`src/rtl/ascon_sequencer.sv`:
```
// Job sequencer for an Ascon AEAD/hash core: walks the init, AD, message or
// hash-squeeze and finalization phases, streams 128-bit blocks, reports done/error.
module ascon_sequencer #(
  parameter int HASH_WORDS = 4
) (
  input  logic         clk,
  input  logic         rst_n,
  input  logic         start,
  input  logic [1:0]   cfg_mode,
  input  logic [1:0]   cfg_sel_type,
  input  logic [31:0]  cfg_ad_len,
  input  logic [31:0]  cfg_msg_len,
  input  logic         in_valid,
  input  logic [127:0] in_data,
  output logic         in_ready,
  output logic         out_valid,
  output logic [127:0] out_data,
  input  logic         out_ready,
  output logic [127:0] tag_out,
  output logic         busy,
  output logic         job_done,
  output logic         job_err,
  output logic [1:0]   core_sel_type,
  output logic         core_mode_dec,
  output logic [31:0]  core_data_length,
  output logic [31:0]  core_data_position,
  output logic [127:0] core_data_in,
  output logic         core_en_init,
  output logic         core_en_ad,
  output logic         core_en_ed,
  output logic         core_en_hash,
  output logic         core_en_final,
  input  logic [127:0] core_data_out,
  input  logic [127:0] core_tag,
  input  logic         core_done,
  input  logic         core_err
);

  typedef enum logic [3:0] {
    IDLE, INIT, AD_REQ, AD_WAIT, MSG_REQ, MSG_WAIT, MSG_OUT,
    HASH_REQ, HASH_WAIT, HASH_OUT, FINAL, DONE
  } state_e;

  typedef enum logic [1:0] {
    MODE_ENC  = 2'd0,
    MODE_DEC  = 2'd1,
    MODE_HASH = 2'd2,
    MODE_RSVD = 2'd3
  } mode_e;

  localparam logic [31:0] HASH_WORDS_C = 32'(HASH_WORDS);

  // ceil(len/16) with a 33-bit sum so len=FFFFFFFF does not wrap to zero.
  function automatic logic [31:0] block_count(input logic [31:0] len);
    logic [32:0] sum;
    sum = {1'b0, len} + 33'd15;
    return {3'b000, sum[32:4]};
  endfunction

  state_e        state_q, state_d;
  mode_e         mode_q, mode_d;
  logic [1:0]    sel_q, sel_d;
  logic [31:0]   ad_len_q, ad_len_d;
  logic [31:0]   msg_len_q, msg_len_d;
  logic [31:0]   ad_blk_q, ad_blk_d;
  logic [31:0]   msg_blk_q, msg_blk_d;
  logic [31:0]   idx_q, idx_d;
  logic          wait_q, wait_d;
  logic [127:0]  din_q, din_d;
  logic [127:0]  dout_q, dout_d;
  logic          ovalid_q, ovalid_d;
  logic [127:0]  tag_q, tag_d;
  logic          err_q, err_d;

  logic          any_en;
  logic          timeout;
  logic          abort;
  logic [31:0]   idx_inc;

  // Core enables decode straight from the state, so only one can ever be high.
  assign core_en_init  = (state_q == INIT);
  assign core_en_ad    = (state_q == AD_WAIT);
  assign core_en_ed    = (state_q == MSG_WAIT);
  assign core_en_hash  = (state_q == HASH_WAIT);
  assign core_en_final = (state_q == FINAL);

  assign any_en  = core_en_init | core_en_ad | core_en_ed | core_en_hash | core_en_final;
  // wait_q marks the second WAIT cycle; no core_done by then is a hang.
  assign timeout = (core_en_ad | core_en_ed | core_en_hash) & wait_q & ~core_done;
  assign abort   = (core_err & any_en) | timeout;
  assign idx_inc = idx_q + 32'd1;

  assign in_ready      = (state_q == AD_REQ) || (state_q == MSG_REQ);
  assign out_valid     = ovalid_q;
  assign out_data      = dout_q;
  assign tag_out       = tag_q;
  assign busy          = (state_q != IDLE);
  assign job_done      = (state_q == DONE);
  assign job_err       = err_q;
  assign core_sel_type = sel_q;
  assign core_mode_dec = (mode_q == MODE_DEC);
  assign core_data_in  = din_q;

  assign core_data_position = (idx_q[31:28] != 4'h0) ? 32'hFFFF_FFF0 : {idx_q[27:0], 4'h0};

  always_comb begin
    core_data_length = '0;
    case (state_q)
      INIT, AD_REQ, AD_WAIT: core_data_length = ad_len_q;
      MSG_REQ, MSG_WAIT, MSG_OUT, HASH_REQ, HASH_WAIT, HASH_OUT, FINAL:
        core_data_length = msg_len_q;
      default: core_data_length = '0;
    endcase
  end

  always_comb begin
    // NOTE: every variable gets a default before the case so no path leaves it
    // unassigned; otherwise synthesis infers a latch to hold the old value.
    state_d   = state_q;
    mode_d    = mode_q;
    sel_d     = sel_q;
    ad_len_d  = ad_len_q;
    msg_len_d = msg_len_q;
    ad_blk_d  = ad_blk_q;
    msg_blk_d = msg_blk_q;
    idx_d     = idx_q;
    wait_d    = 1'b0;
    din_d     = din_q;
    dout_d    = dout_q;
    ovalid_d  = ovalid_q;
    tag_d     = tag_q;
    err_d     = 1'b0;

    case (state_q)
      IDLE: begin
        if (start) begin
          if (mode_e'(cfg_mode) == MODE_RSVD) begin
            err_d = 1'b1;
          end else begin
            mode_d    = mode_e'(cfg_mode);
            sel_d     = cfg_sel_type;
            ad_len_d  = cfg_ad_len;
            msg_len_d = cfg_msg_len;
            ad_blk_d  = block_count(cfg_ad_len);
            msg_blk_d = block_count(cfg_msg_len);
            idx_d     = '0;
            tag_d     = '0;
            state_d   = INIT;
          end
        end
      end
      INIT: begin
        if (mode_q == MODE_HASH)    state_d = HASH_REQ;
        else if (ad_blk_q != '0)    state_d = AD_REQ;
        else if (msg_blk_q != '0)   state_d = MSG_REQ;
        else                        state_d = FINAL;
      end
      AD_REQ: begin
        if (in_valid) begin
          din_d   = in_data;
          state_d = AD_WAIT;
        end
      end
      AD_WAIT: begin
        if (core_done) begin
          if (idx_inc == ad_blk_q) begin
            idx_d   = '0;
            state_d = (msg_blk_q != '0) ? MSG_REQ : FINAL;
          end else begin
            idx_d   = idx_inc;
            state_d = AD_REQ;
          end
        end else begin
          wait_d = 1'b1;
        end
      end
      MSG_REQ: begin
        if (in_valid) begin
          din_d   = in_data;
          state_d = MSG_WAIT;
        end
      end
      MSG_WAIT: begin
        if (core_done) state_d = MSG_OUT;
        else           wait_d  = 1'b1;
      end
      HASH_REQ: state_d = HASH_WAIT;
      HASH_WAIT: begin
        if (core_done) state_d = HASH_OUT;
        else           wait_d  = 1'b1;
      end
      MSG_OUT, HASH_OUT: begin
        // The core output register is valid the cycle after core_done.
        if (!ovalid_q) begin
          dout_d   = (state_q == HASH_OUT) ? {core_data_out[127:64], 64'h0} : core_data_out;
          ovalid_d = 1'b1;
        end else if (out_ready) begin
          ovalid_d = 1'b0;
          if (state_q == MSG_OUT) begin
            if (idx_inc == msg_blk_q) begin
              idx_d   = '0;
              state_d = FINAL;
            end else begin
              idx_d   = idx_inc;
              state_d = MSG_REQ;
            end
          end else begin
            if (idx_inc == HASH_WORDS_C) begin
              idx_d   = '0;
              state_d = FINAL;
            end else begin
              idx_d   = idx_inc;
              state_d = HASH_REQ;
            end
          end
        end
      end
      FINAL: begin
        tag_d   = core_tag;
        state_d = DONE;
      end
      DONE: begin
        idx_d   = '0;
        state_d = IDLE;
      end
      default: state_d = IDLE;
    endcase

    if (abort) begin
      state_d  = IDLE;
      err_d    = 1'b1;
      ovalid_d = 1'b0;
      idx_d    = '0;
      wait_d   = 1'b0;
      tag_d    = tag_q;
    end
  end

  // NOTE: the data registers are reset as well because every output, including
  // tag_out and core_data_in, must read zero while rst_n is low.
  always_ff @(posedge clk or negedge rst_n) begin
    if (!rst_n) begin
      state_q   <= IDLE;
      mode_q    <= MODE_ENC;
      sel_q     <= '0;
      ad_len_q  <= '0;
      msg_len_q <= '0;
      ad_blk_q  <= '0;
      msg_blk_q <= '0;
      idx_q     <= '0;
      wait_q    <= 1'b0;
      din_q     <= '0;
      dout_q    <= '0;
      ovalid_q  <= 1'b0;
      tag_q     <= '0;
      err_q     <= 1'b0;
    end else begin
      // NOTE: non-blocking assignments so every register samples the
      // pre-edge values regardless of statement order.
      state_q   <= state_d;
      mode_q    <= mode_d;
      sel_q     <= sel_d;
      ad_len_q  <= ad_len_d;
      msg_len_q <= msg_len_d;
      ad_blk_q  <= ad_blk_d;
      msg_blk_q <= msg_blk_d;
      idx_q     <= idx_d;
      wait_q    <= wait_d;
      din_q     <= din_d;
      dout_q    <= dout_d;
      ovalid_q  <= ovalid_d;
      tag_q     <= tag_d;
      err_q     <= err_d;
    end
  end

endmodule

```
`config.mk`:
```
export PLATFORM = ihp-sg13g2
export DESIGN_NAME = ascon_sequencer
export DESIGN_NICKNAME = d
export VERILOG_FILES = /design/src/rtl/ascon_sequencer.sv
export SDC_FILE = /design/constraint.sdc
export NUM_CORES = 1
export LEC_CHECK = 0
export BUFFER_PORTS_ARGS = -buffer_cell sg13g2_buf_2
export CAP_MARGIN = 5
export CORE_UTILIZATION = 57
export DETAILED_ROUTE_END_ITERATION = 10
export MAX_ROUTING_LAYER = Metal4
export PLACE_DENSITY = 0.95
export SETUP_SLACK_MARGIN = 0.2
export SLEW_MARGIN = 20
export SYNTH_ARGS = -nofsm -noshare
export SYNTH_HDL_FRONTEND = slang
export SYNTH_SLANG_ARGS = --single-unit
```
`constraint.sdc`:
```
create_clock -name clk -period 6 [get_ports clk]
set_input_delay 1.5 -clock clk [delete_from_list [all_inputs] [get_ports clk]]
set_output_delay 1.5 -clock clk [all_outputs]
set_load 0.05 [all_outputs]
```
* After elaboration in Yosys (flattened, before gate mapping)
Index checks and enable logic that the tools add are counted.
Widths: inputs -> output; s select.
** Word-level totals
- Flip-flop bits (word level) :: 549
- Bits of input ports :: 459
- Word-level logic and storage cells :: 125
** Operators by class
- Multiplexer cells :: 46
- Bitwise operators :: 14
- Equality and inequality tests :: 28
- Add/sub/neg operators :: 3
- Reduce and logical (&&, ||, !) cells :: 20
** Operators by type and width (number)
- $mux 32 :: 11
- $mux 128 :: 2
- $pmux 128 s2 :: 1
- $pmux 32 s4 :: 1
- $mux 4 :: 17
- $add 32x4->33 const B :: 2
- $eq 32x29->1 :: 2
- $mux 64 :: 1
- $pmux 32 s2 :: 1
- $reduce_bool 32->1 :: 2
- $pmux 4 s10 :: 1
- $add 32x1->32 const B :: 1
- $eq 32x3->1 const B :: 1
- $ne 3x3->1 const B :: 6
- $eq 4x3->1 const B :: 4
- $eq 4x4->1 const B :: 4
- $mux 1 :: 11
- $ne 3x1->1 const B :: 3
- $reduce_and 9->1 :: 1
- $eq 4x2->1 const B :: 2
- $reduce_bool 4->1 :: 2
- $or 1x1->1 :: 7
- $reduce_or 7->1 :: 1
- $reduce_and 6->1 :: 1
- other kinds (15) :: 26

* Depth between registers and ports, before layout
Gate-level depths: netlist of the first run.
- Depth after elaboration :: 9
- Depth in mapped cells :: 18
- Mapped depth without buffers :: 10

* Worst setup path after synthesis of the first run
No wires, ideal clock.
- Kind :: input to register
- Start :: input port cfg_ad_len[4]
- End :: register ad_blk_q[27]
- Path buffers :: 3
- Setup time :: 128 ps
- Path slack :: 2816 ps
- Cell stages on the path :: 13
- Arrival time :: 3056 ps
- Cells stage by stage :: inv_1 > nor4_2 > nand4_1 > nor2_2 > and4_1 > buf_2 > and4_1 > buf_2 > and4_1 > buf_1 > nand2_1 > xor2_1 > o21ai_1
** On the way
- Word-level cells in the longest chain between the ends :: 1
** RTL lines
- start, declared :: RTL line 11 : input logic [31:0] cfg_ad_len,
- $add 32x4->33 :: RTL line 56 : sum = {1'b0, len} + 33'd15;
- end signal, assigned :: RTL line 265 : ad_blk_q <= ad_blk_d;
- end, declared :: RTL line 65 : logic [31:0] ad_blk_q, ad_blk_d;
No other way between the ends.
A chain may end at the register's enable or synchronous reset.

* Worst setup path in the final report of the first run
- Start :: register state_q[2]
- End :: output port core_data_length[26]
** On the way
- Word-level cells in the longest chain between the ends :: 3
- Elaborated cells between the ends (all ways) :: 13
** RTL lines
- start, declared :: RTL line 60 : state_e state_q, state_d;
- start signal, assigned :: RTL line 260 : state_q <= state_d;
- $eq 4x3->1 (tied with other cells) :: RTL line 108 : case (state_q)
- $reduce_or 7->1 / $reduce_or 3->1 (equally long branches) :: RTL line 108
- $pmux 32 s2 (*) :: RTL line 108
- end, declared :: RTL line 25 : output logic [31:0] core_data_length,
Mark *: on every way between the ends. The rest lies on a longest branch, timed or not.

==> run_results.csv, run 1 <==
group,metric,value,unit
global_routing,grt_overflow_total,0,
worst_setup_path,worstPathMaxFanout,8,
power,p_leak,2020,nW
global_routing,grt_pass1_wl,238.3,mm
timing,period_minus_slack,4.073,ns
clocking,clk_pin_slew,0.03,ns
logic_synthesis,synth.ff_latch_count,549,
route,dr.pass1.iters,5,
timing,finalMaxSlewViolations,0,
clocking,root_buffer,"buf_16",
logic_synthesis,ys.flop_type,"dfrbpq_1",
worst_setup_path,critPathArrivalTime,2.57,ns
clocking,clock-sinks,549,
logic_synthesis,avgSynthCellArea,18.11,um2
outcome,violations,"fanout limit",
finish,area_growth,25.95,%
timing,max_slew_margin,76.38,%
logic_synthesis,synthSimpleGateAreaFrac,16.48,%
global_routing,grt_pass1_vias,25720,
worst_setup_path,crit_chain,"buf_1 -> nor2b_1 -> a21o_1 -> buf_1 -> buf_1 -> buf_1 -> buf_1 -> buf_1 -> a22oi_1 -> inv_1 -> buf_2",
timing,period_share,67.89,%
power,power_density,270.0,nW/um2
clocking,cts_tree,"built",
finish,fin_cells,3744,
logic_synthesis,synth_cells,2686,
logic_synthesis,syn-cell-area,48650,um2
floorplan,coreArea,83840,um2
finish,final_core_util,73.09,%
floorplan,fp.dieH,327.2,um
placement,gp_congestion,0.8202,
timing,skew,0.01378,ns
logic_synthesis,synth_compound_area_share,8.976,%
power,seqPwrFrac,45.0,%
floorplan,rows,76,
placement,io_buffers,915,
route,dr_total_vias,28310,
clocking,postCtsSetupRepairBufs,0,
floorplan,initial_core_util,58.03,%
route,wl_per_cell,45.51,um
clocking,h-tree-depth,4,
finish,layout-drive-gt1-share,27.48,%
floorplan,die_x,327.2,um
floorplan,io_pins,920,
route,post-route-drc-count,0,
route,ant_nets,0,
clocking,hold_buffers,0,
worst_setup_path,max_stage_delay,0.31,ns
placement,dp_hpwl,125.3,mm
logic_synthesis,synth_cell_type_count,37,
route,dr.first_iter.drc_count,3439,
logic_synthesis,synth_comb_area_leader,"simple AND/OR/NAND/NOR gates",
worst_setup_path,critPathKind,"reg -> out",
clocking,clk_latency,0.34,ns
logic_synthesis,synth_area_leaders,"dfrbpq_1 (55%), mux2_1 (10%), nand2_1 (7.9%), o21ai_1 (5.8%), buf_1 (3.2%)",
logic_synthesis,yosysMostFrequentCell,"dfrbpq_1",
global_routing,antenna_found_initial,0,
power,power_frac_comb,33.4,%
timing,setup_violations,0,
outcome,outcome,"finished with violations",
timing,rsz0062_at_grt,"false",
placement,dp.cells,3646,
logic_synthesis,synth-xor-area-share,3.282,%
timing,hold_viol,0,
logic_synthesis,synthTopCellsByCount,"dfrbpq_1 (549), nand2_1 (532), o21ai_1 (310)",
power,switching_share,34.57,%
logic_synthesis,yosysSeqAreaShare,55.28,%
worst_setup_path,worst_setup_path_end_kind,"primary output",
worst_setup_path,critPathSlowestCell,"nor2b_1",
logic_synthesis,muxShareOfSynthArea,10.22,%
run,maxCapViolCount,0,
finish,fillers,3020,
finish,diodes,0,
clocking,numCtsBuffers,86,
clocking,cts_buffer_depth,3,
power,p_int,10.82,mW
min_path,hp-class,"reg -> reg",
floorplan,die-area,107000,um2
timing,worstMarginPinSlew,0.5922,ns
worst_setup_path,crit_top_cell,"buf_1",
timing,fanout_violations,1,
power,p_clk_share,21.6,%
power,peakVddDrop,0.006403,V
route,drt-total-wl,170.4,mm
logic_synthesis,yosys.area.top_type,"dfrbpq_1",
logic_synthesis,netlist.area_leader.share,55.28,%
worst_setup_path,critPathRequiredTime,4.50,ns
timing,timing.fmax,245.5,MHz
worst_setup_path,r2r_slack,2.73,ns
global_routing,grt_max_degree,17,
route,viasPerCell,7.562,
finish,final_nets,4193,
timing,tns,0,ns
logic_synthesis,yosysWarningCount,1,
worst_setup_path,start_kind,"flip-flop",
floorplan,num_tap_cells,0,
clocking,postCtsResizedCells,0,
power,power.switching,5.720,mW
global_routing,grt_usage,27.47,%
power groups by stage:
stage,Clock (mW),Combinational (mW),Sequential [mW]
6_report,3.58,5.52,7.44
5_1_grt,3.67,5.71,7.50
4_1_cts,3.53,5.41,7.40
3_5_place_dp,0,5.21,7.36
3_3_place_gp,0,5.05,7.27
2_1_floorplan,0,2.14,8.58
cell families (layout without fill, tap and decap cells):
group	after synthesis	count (layout)
XOR/XNOR	110	110
flip-flops	549	549
multiplexers	274	274
buffers and inverters	343	1398
AO/OA/AOI/OAI	454	454
other	1	4
AND/OR/NAND/NOR	955	955
worst max-delay path, delay by kind of cell (launching register included):
kind,cells,cell delay (ns)
buf+inv,8,1.33
flops,1,0.21
simple gates,1,0.31
compound gates,2,0.40
flip-flops by register name, summed over array words and instances, names as in the netlist:
register,flops
idx_q,32
msg_blk_q,29
core_data_in,128
ad_blk_q,29
mode_q,2
core_sel_type,2
out_data,128
ad_len_q,32
tag_out,128
msg_len_q,32
wait_q,1
job_err,1
out_valid,1
state_q,4
placed cells by master, fill, tap and decap left out, drive strengths merged, types with 4 or more instances in the layout:
cell / count
nand2: 533
a21o: 24
nand3b: 5
nor2b: 23
mux2: 274
a21oi: 57
a22oi: 52
or4: 9
o21ai: 310
a221oi: 11
and2: 40
nor3: 47
nor4: 49
buf: 1333
and4: 17
nand3: 56
nor2: 70
tielo: 4
nand4: 36
and3: 7
xnor2: 59
or2: 9
xor2: 51
dfrbpq: 549
nand2b: 51
inv: 65
cell type report:
type                       instances  area (um2)  area share (%)
sequential                       549       26890           43.89
timing repair buffer            1235       10630           17.34
multi-input combinational       1793       18960           30.93
tie                                4       29.03         0.04737
inverter                          65       353.8          0.5773
clock buffer                      98        4424           7.218
worst paths after layout:
| check | start | to | depth (start not counted) |
|---|---|---|---|
| worst max-delay path | state_q[2] | core_data_length[26] | 11 |
| worst min register to register | tag_out[87] | tag_out[87] | 2 |
| worst min-delay path | tag_out[87] | tag_out[87] | 2 |
| min in group asynchronous | rst_n | msg_len_q[31] | 1 |
| worst max register to register | idx_q[3] | idx_q[13] | 14 |
| max in group asynchronous | rst_n | out_data[35] | 7 |
routing by layer:
metal | vias up | wire, um | share of wire, % | track usage, %
Metal3 | 2786 | 69770 | 41 | 28.28
Metal4 | 0 | 23730 | 14 | 4.032
Metal2 | 13900 | 76880 | 45 | 49.89
Metal1 | 11630 | - | - | -
Metal5 | - | 0 | 0 | -
stage by stage:
stage | hold WS [ns] | cell area (um2) | setup WS [ns] | total power, mW
after floorplan | 0.2630 | 48680 | 2.816 | 10.73
after global placement | 0.2691 | 56860 | 2.452 | 12.32
after detailed placement | 0.2749 | 56860 | 2.337 | 12.57
after CTS | 0.2824 | 61280 | 1.967 | 16.34
after global routing | 0.2924 | 61280 | 1.737 | 16.88
final | 0.2809 | 61280 | 1.927 | 16.54
Note: power is estimated with default switching activity, not from simulation.
==> run 2: changes to the inputs <==
--- a/config.mk
+++ b/config.mk
@@ -7,10 +7,10 @@
 export LEC_CHECK = 0
 export BUFFER_PORTS_ARGS = -buffer_cell sg13g2_buf_2
 export CAP_MARGIN = 5
-export CORE_UTILIZATION = 57
+export CORE_UTILIZATION = 47
 export DETAILED_ROUTE_END_ITERATION = 10
 export MAX_ROUTING_LAYER = Metal4
-export PLACE_DENSITY = 0.95
+export PLACE_DENSITY = 0.85
 export SETUP_SLACK_MARGIN = 0.2
 export SLEW_MARGIN = 20
 export SYNTH_ARGS = -nofsm -noshare
==> constraint.sdc (replaced) <==
create_clock -name clk -period 3.4 [get_ports clk]
set_input_delay 0.85 -clock clk [delete_from_list [all_inputs] [get_ports clk]]
set_output_delay 0.85 -clock clk [all_outputs]
set_load 0.05 [all_outputs]
==> run_results.csv, run 2 (synthesis gave the netlist of run 1 again) <==
group,metric,value,unit
timing,rsz0062_at_grt,"false",
min_path,hold-path-endpoint,"tag_out[0]",
power,peakVddDrop,0.01342,V
floorplan,initial_core_util,47.72,%
route,ant_nets,0,
global_routing,grt_pass1_vias,24990,
clocking,numCtsBuffers,86,
placement,preCtsSetupSlack,0.4915,ns
finish,multi_input_area,18960,um2
clocking,postCtsSetupRepairBufs,0,
global_routing,antenna_found_initial,0,
clocking,cts_buffer_depth,3,
timing,skew,0.02020,ns
global_routing,grt_max_degree,17,
placement,gp_congestion,0.7649,
timing,tns,0,ns
route,wl_metal2,70.85,mm
route,wl_metal4,13.02,mm
worst_setup_path,r2r-start,"idx_q[10]",
finish,final_core_util,60.25,%
floorplan,rows,84,
clocking,root_buffer,"buf_16",
timing,worstMarginPinSlew,0.5123,ns
route,viasPerCell,6.799,
floorplan,io_pins,920,
worst_setup_path,critPathKind,"reg -> reg",
worst_setup_path,critPathRequiredTime,3.61,ns
outcome,violations,"fanout limit",
floorplan,die-area,127300,um2
worst_setup_path,worst_setup_path_end_kind,"flip-flop",
route,wl_per_cell,41.50,um
timing,fin_ws,0.3917,ns
power,power_density,469.8,nW/um2
floorplan,die_x,356.7,um
finish,final_nets,4209,
placement,dp_hpwl,121.3,mm
timing,setup_violations,0,
timing,fanout_violations,1,
clocking,clk_pin_slew,0.03,ns
route,post-route-drc-count,0,
outcome,outcome,"finished with violations",
floorplan,coreArea,102000,um2
route,wl_metal3,72.18,mm
min_path,worstHoldPathCells,2,
clocking,postCtsResizedCells,0,
run,maxCapViolCount,0,
finish,fillers,4830,
min_path,worstHoldStart,"tag_out[0]",
timing,hold_viol,0,
finish,ff_latch_area,26890,um2
global_routing,grt_usage,21.14,%
worst_setup_path,rr_endpoint,"idx_q[15]",
worst_setup_path,critPathArrivalTime,3.22,ns
route,dr.first_iter.drc_count,2336,
finish,mostFrequentLayoutCell,"buf_2",
finish,area_growth,26.25,%
timing,finalMaxSlewViolations,0,
timing,timing.fmax,332.4,MHz
clocking,hold_buffers,0,
clocking,cts_tree,"built",
placement,dp.cells,3662,
worst_setup_path,worstPathMaxFanout,8,
finish,fin_cells,3760,
power,p_leak,3060,nW
clocking,clk_latency,0.35,ns
floorplan,num_tap_cells,0,
min_path,hp-class,"reg -> reg",
finish,layout-drive-gt1-share,27.61,%
floorplan,fp.dieH,356.7,um
global_routing,grt_pass1_wl,219.1,mm
worst_setup_path,start_kind,"flip-flop",
clocking,h-tree-depth,4,
placement,io_buffers,915,
worst_setup_path,r2r_slack,0.39,ns
timing,max_slew_margin,79.57,%
route,dr.pass1.iters,5,
finish,diodes,0,
global_routing,grt_overflow_total,0,
worst_setup_path,reg2reg_depth,13,
timing,period_minus_slack,3.008,ns
finish,final_cell_mix,"buf_2 (924), dfrbpq_1 (549), nand2_1 (532), buf_1 (326), o21ai_1 (310)",
route,dr_total_vias,25570,
timing,period_share,88.48,%
route,drt-total-wl,156.0,mm
clocking,clock-sinks,549,
run 2: final cells by class:
class	instances	area share (%)
sequential	549	43.78
multi-input combinational	1793	30.86
timing repair buffer	1251	17.54
inverter	65	0.5760
clock buffer	98	7.201
tie	4	0.04726
run 2: worst max-delay path: stages (launching register included):
cell and delay, ns:
dfrbpq_1 0.26, nand4_1 0.34, buf_1 0.21, nor4_2 0.19
nand3_1 0.32, mux2_1 0.21, a221oi_1 0.16, and4_1 0.22
a21o_2 0.14, and2_1 0.23, a21oi_2 0.18, buf_1 0.17
buf_1 0.15, a21o_1 0.12
run 2: metal layers:
| metal | up-vias | share of wire [%] | GRT usage [%] |
|---|---|---|---|
| Metal3 | 1453 | 46 | 24.95 |
| Metal1 | 11650 | - | - |
| Metal5 | - | 0 | - |
| Metal2 | 12460 | 45 | 35.71 |
| Metal4 | 0 | 8.3 | 1.807 |
run 2: power breakdown:
| group | internal, mW | switching [mW] | total [mW] |
|---|---|---|---|
| Combinational | 3.04 | 6.54 | 9.58 |
| Sequential | 11.9 | 1.08 | 13.0 |
| Clock | 4.16 | 2.11 | 6.27 |
run 2: worst max path at each step:
stage                        from            to  slack, ns  cells after the start
floorplan           cfg_ad_len[4]  ad_blk_q[27]       0.87                     13
global placement        idx_q[11]     idx_q[24]       0.57                     13
detailed placement      idx_q[10]     idx_q[15]       0.49                     13
CTS                     idx_q[10]     idx_q[15]       0.48                     13
global route            idx_q[11]     idx_q[26]       0.21                     13
finish                  idx_q[10]     idx_q[15]       0.39                     13
run 2: through the flow:
stage,instance area [um2],hold WS (ns),power [mW]
after floorplan,48680,0.2630,18.93
after global placement,57000,0.2702,22.01
after detailed placement,57000,0.2745,22.18
after CTS,61430,0.2817,28.64
after global routing,61430,0.2909,29.59
final,61430,0.2783,28.86
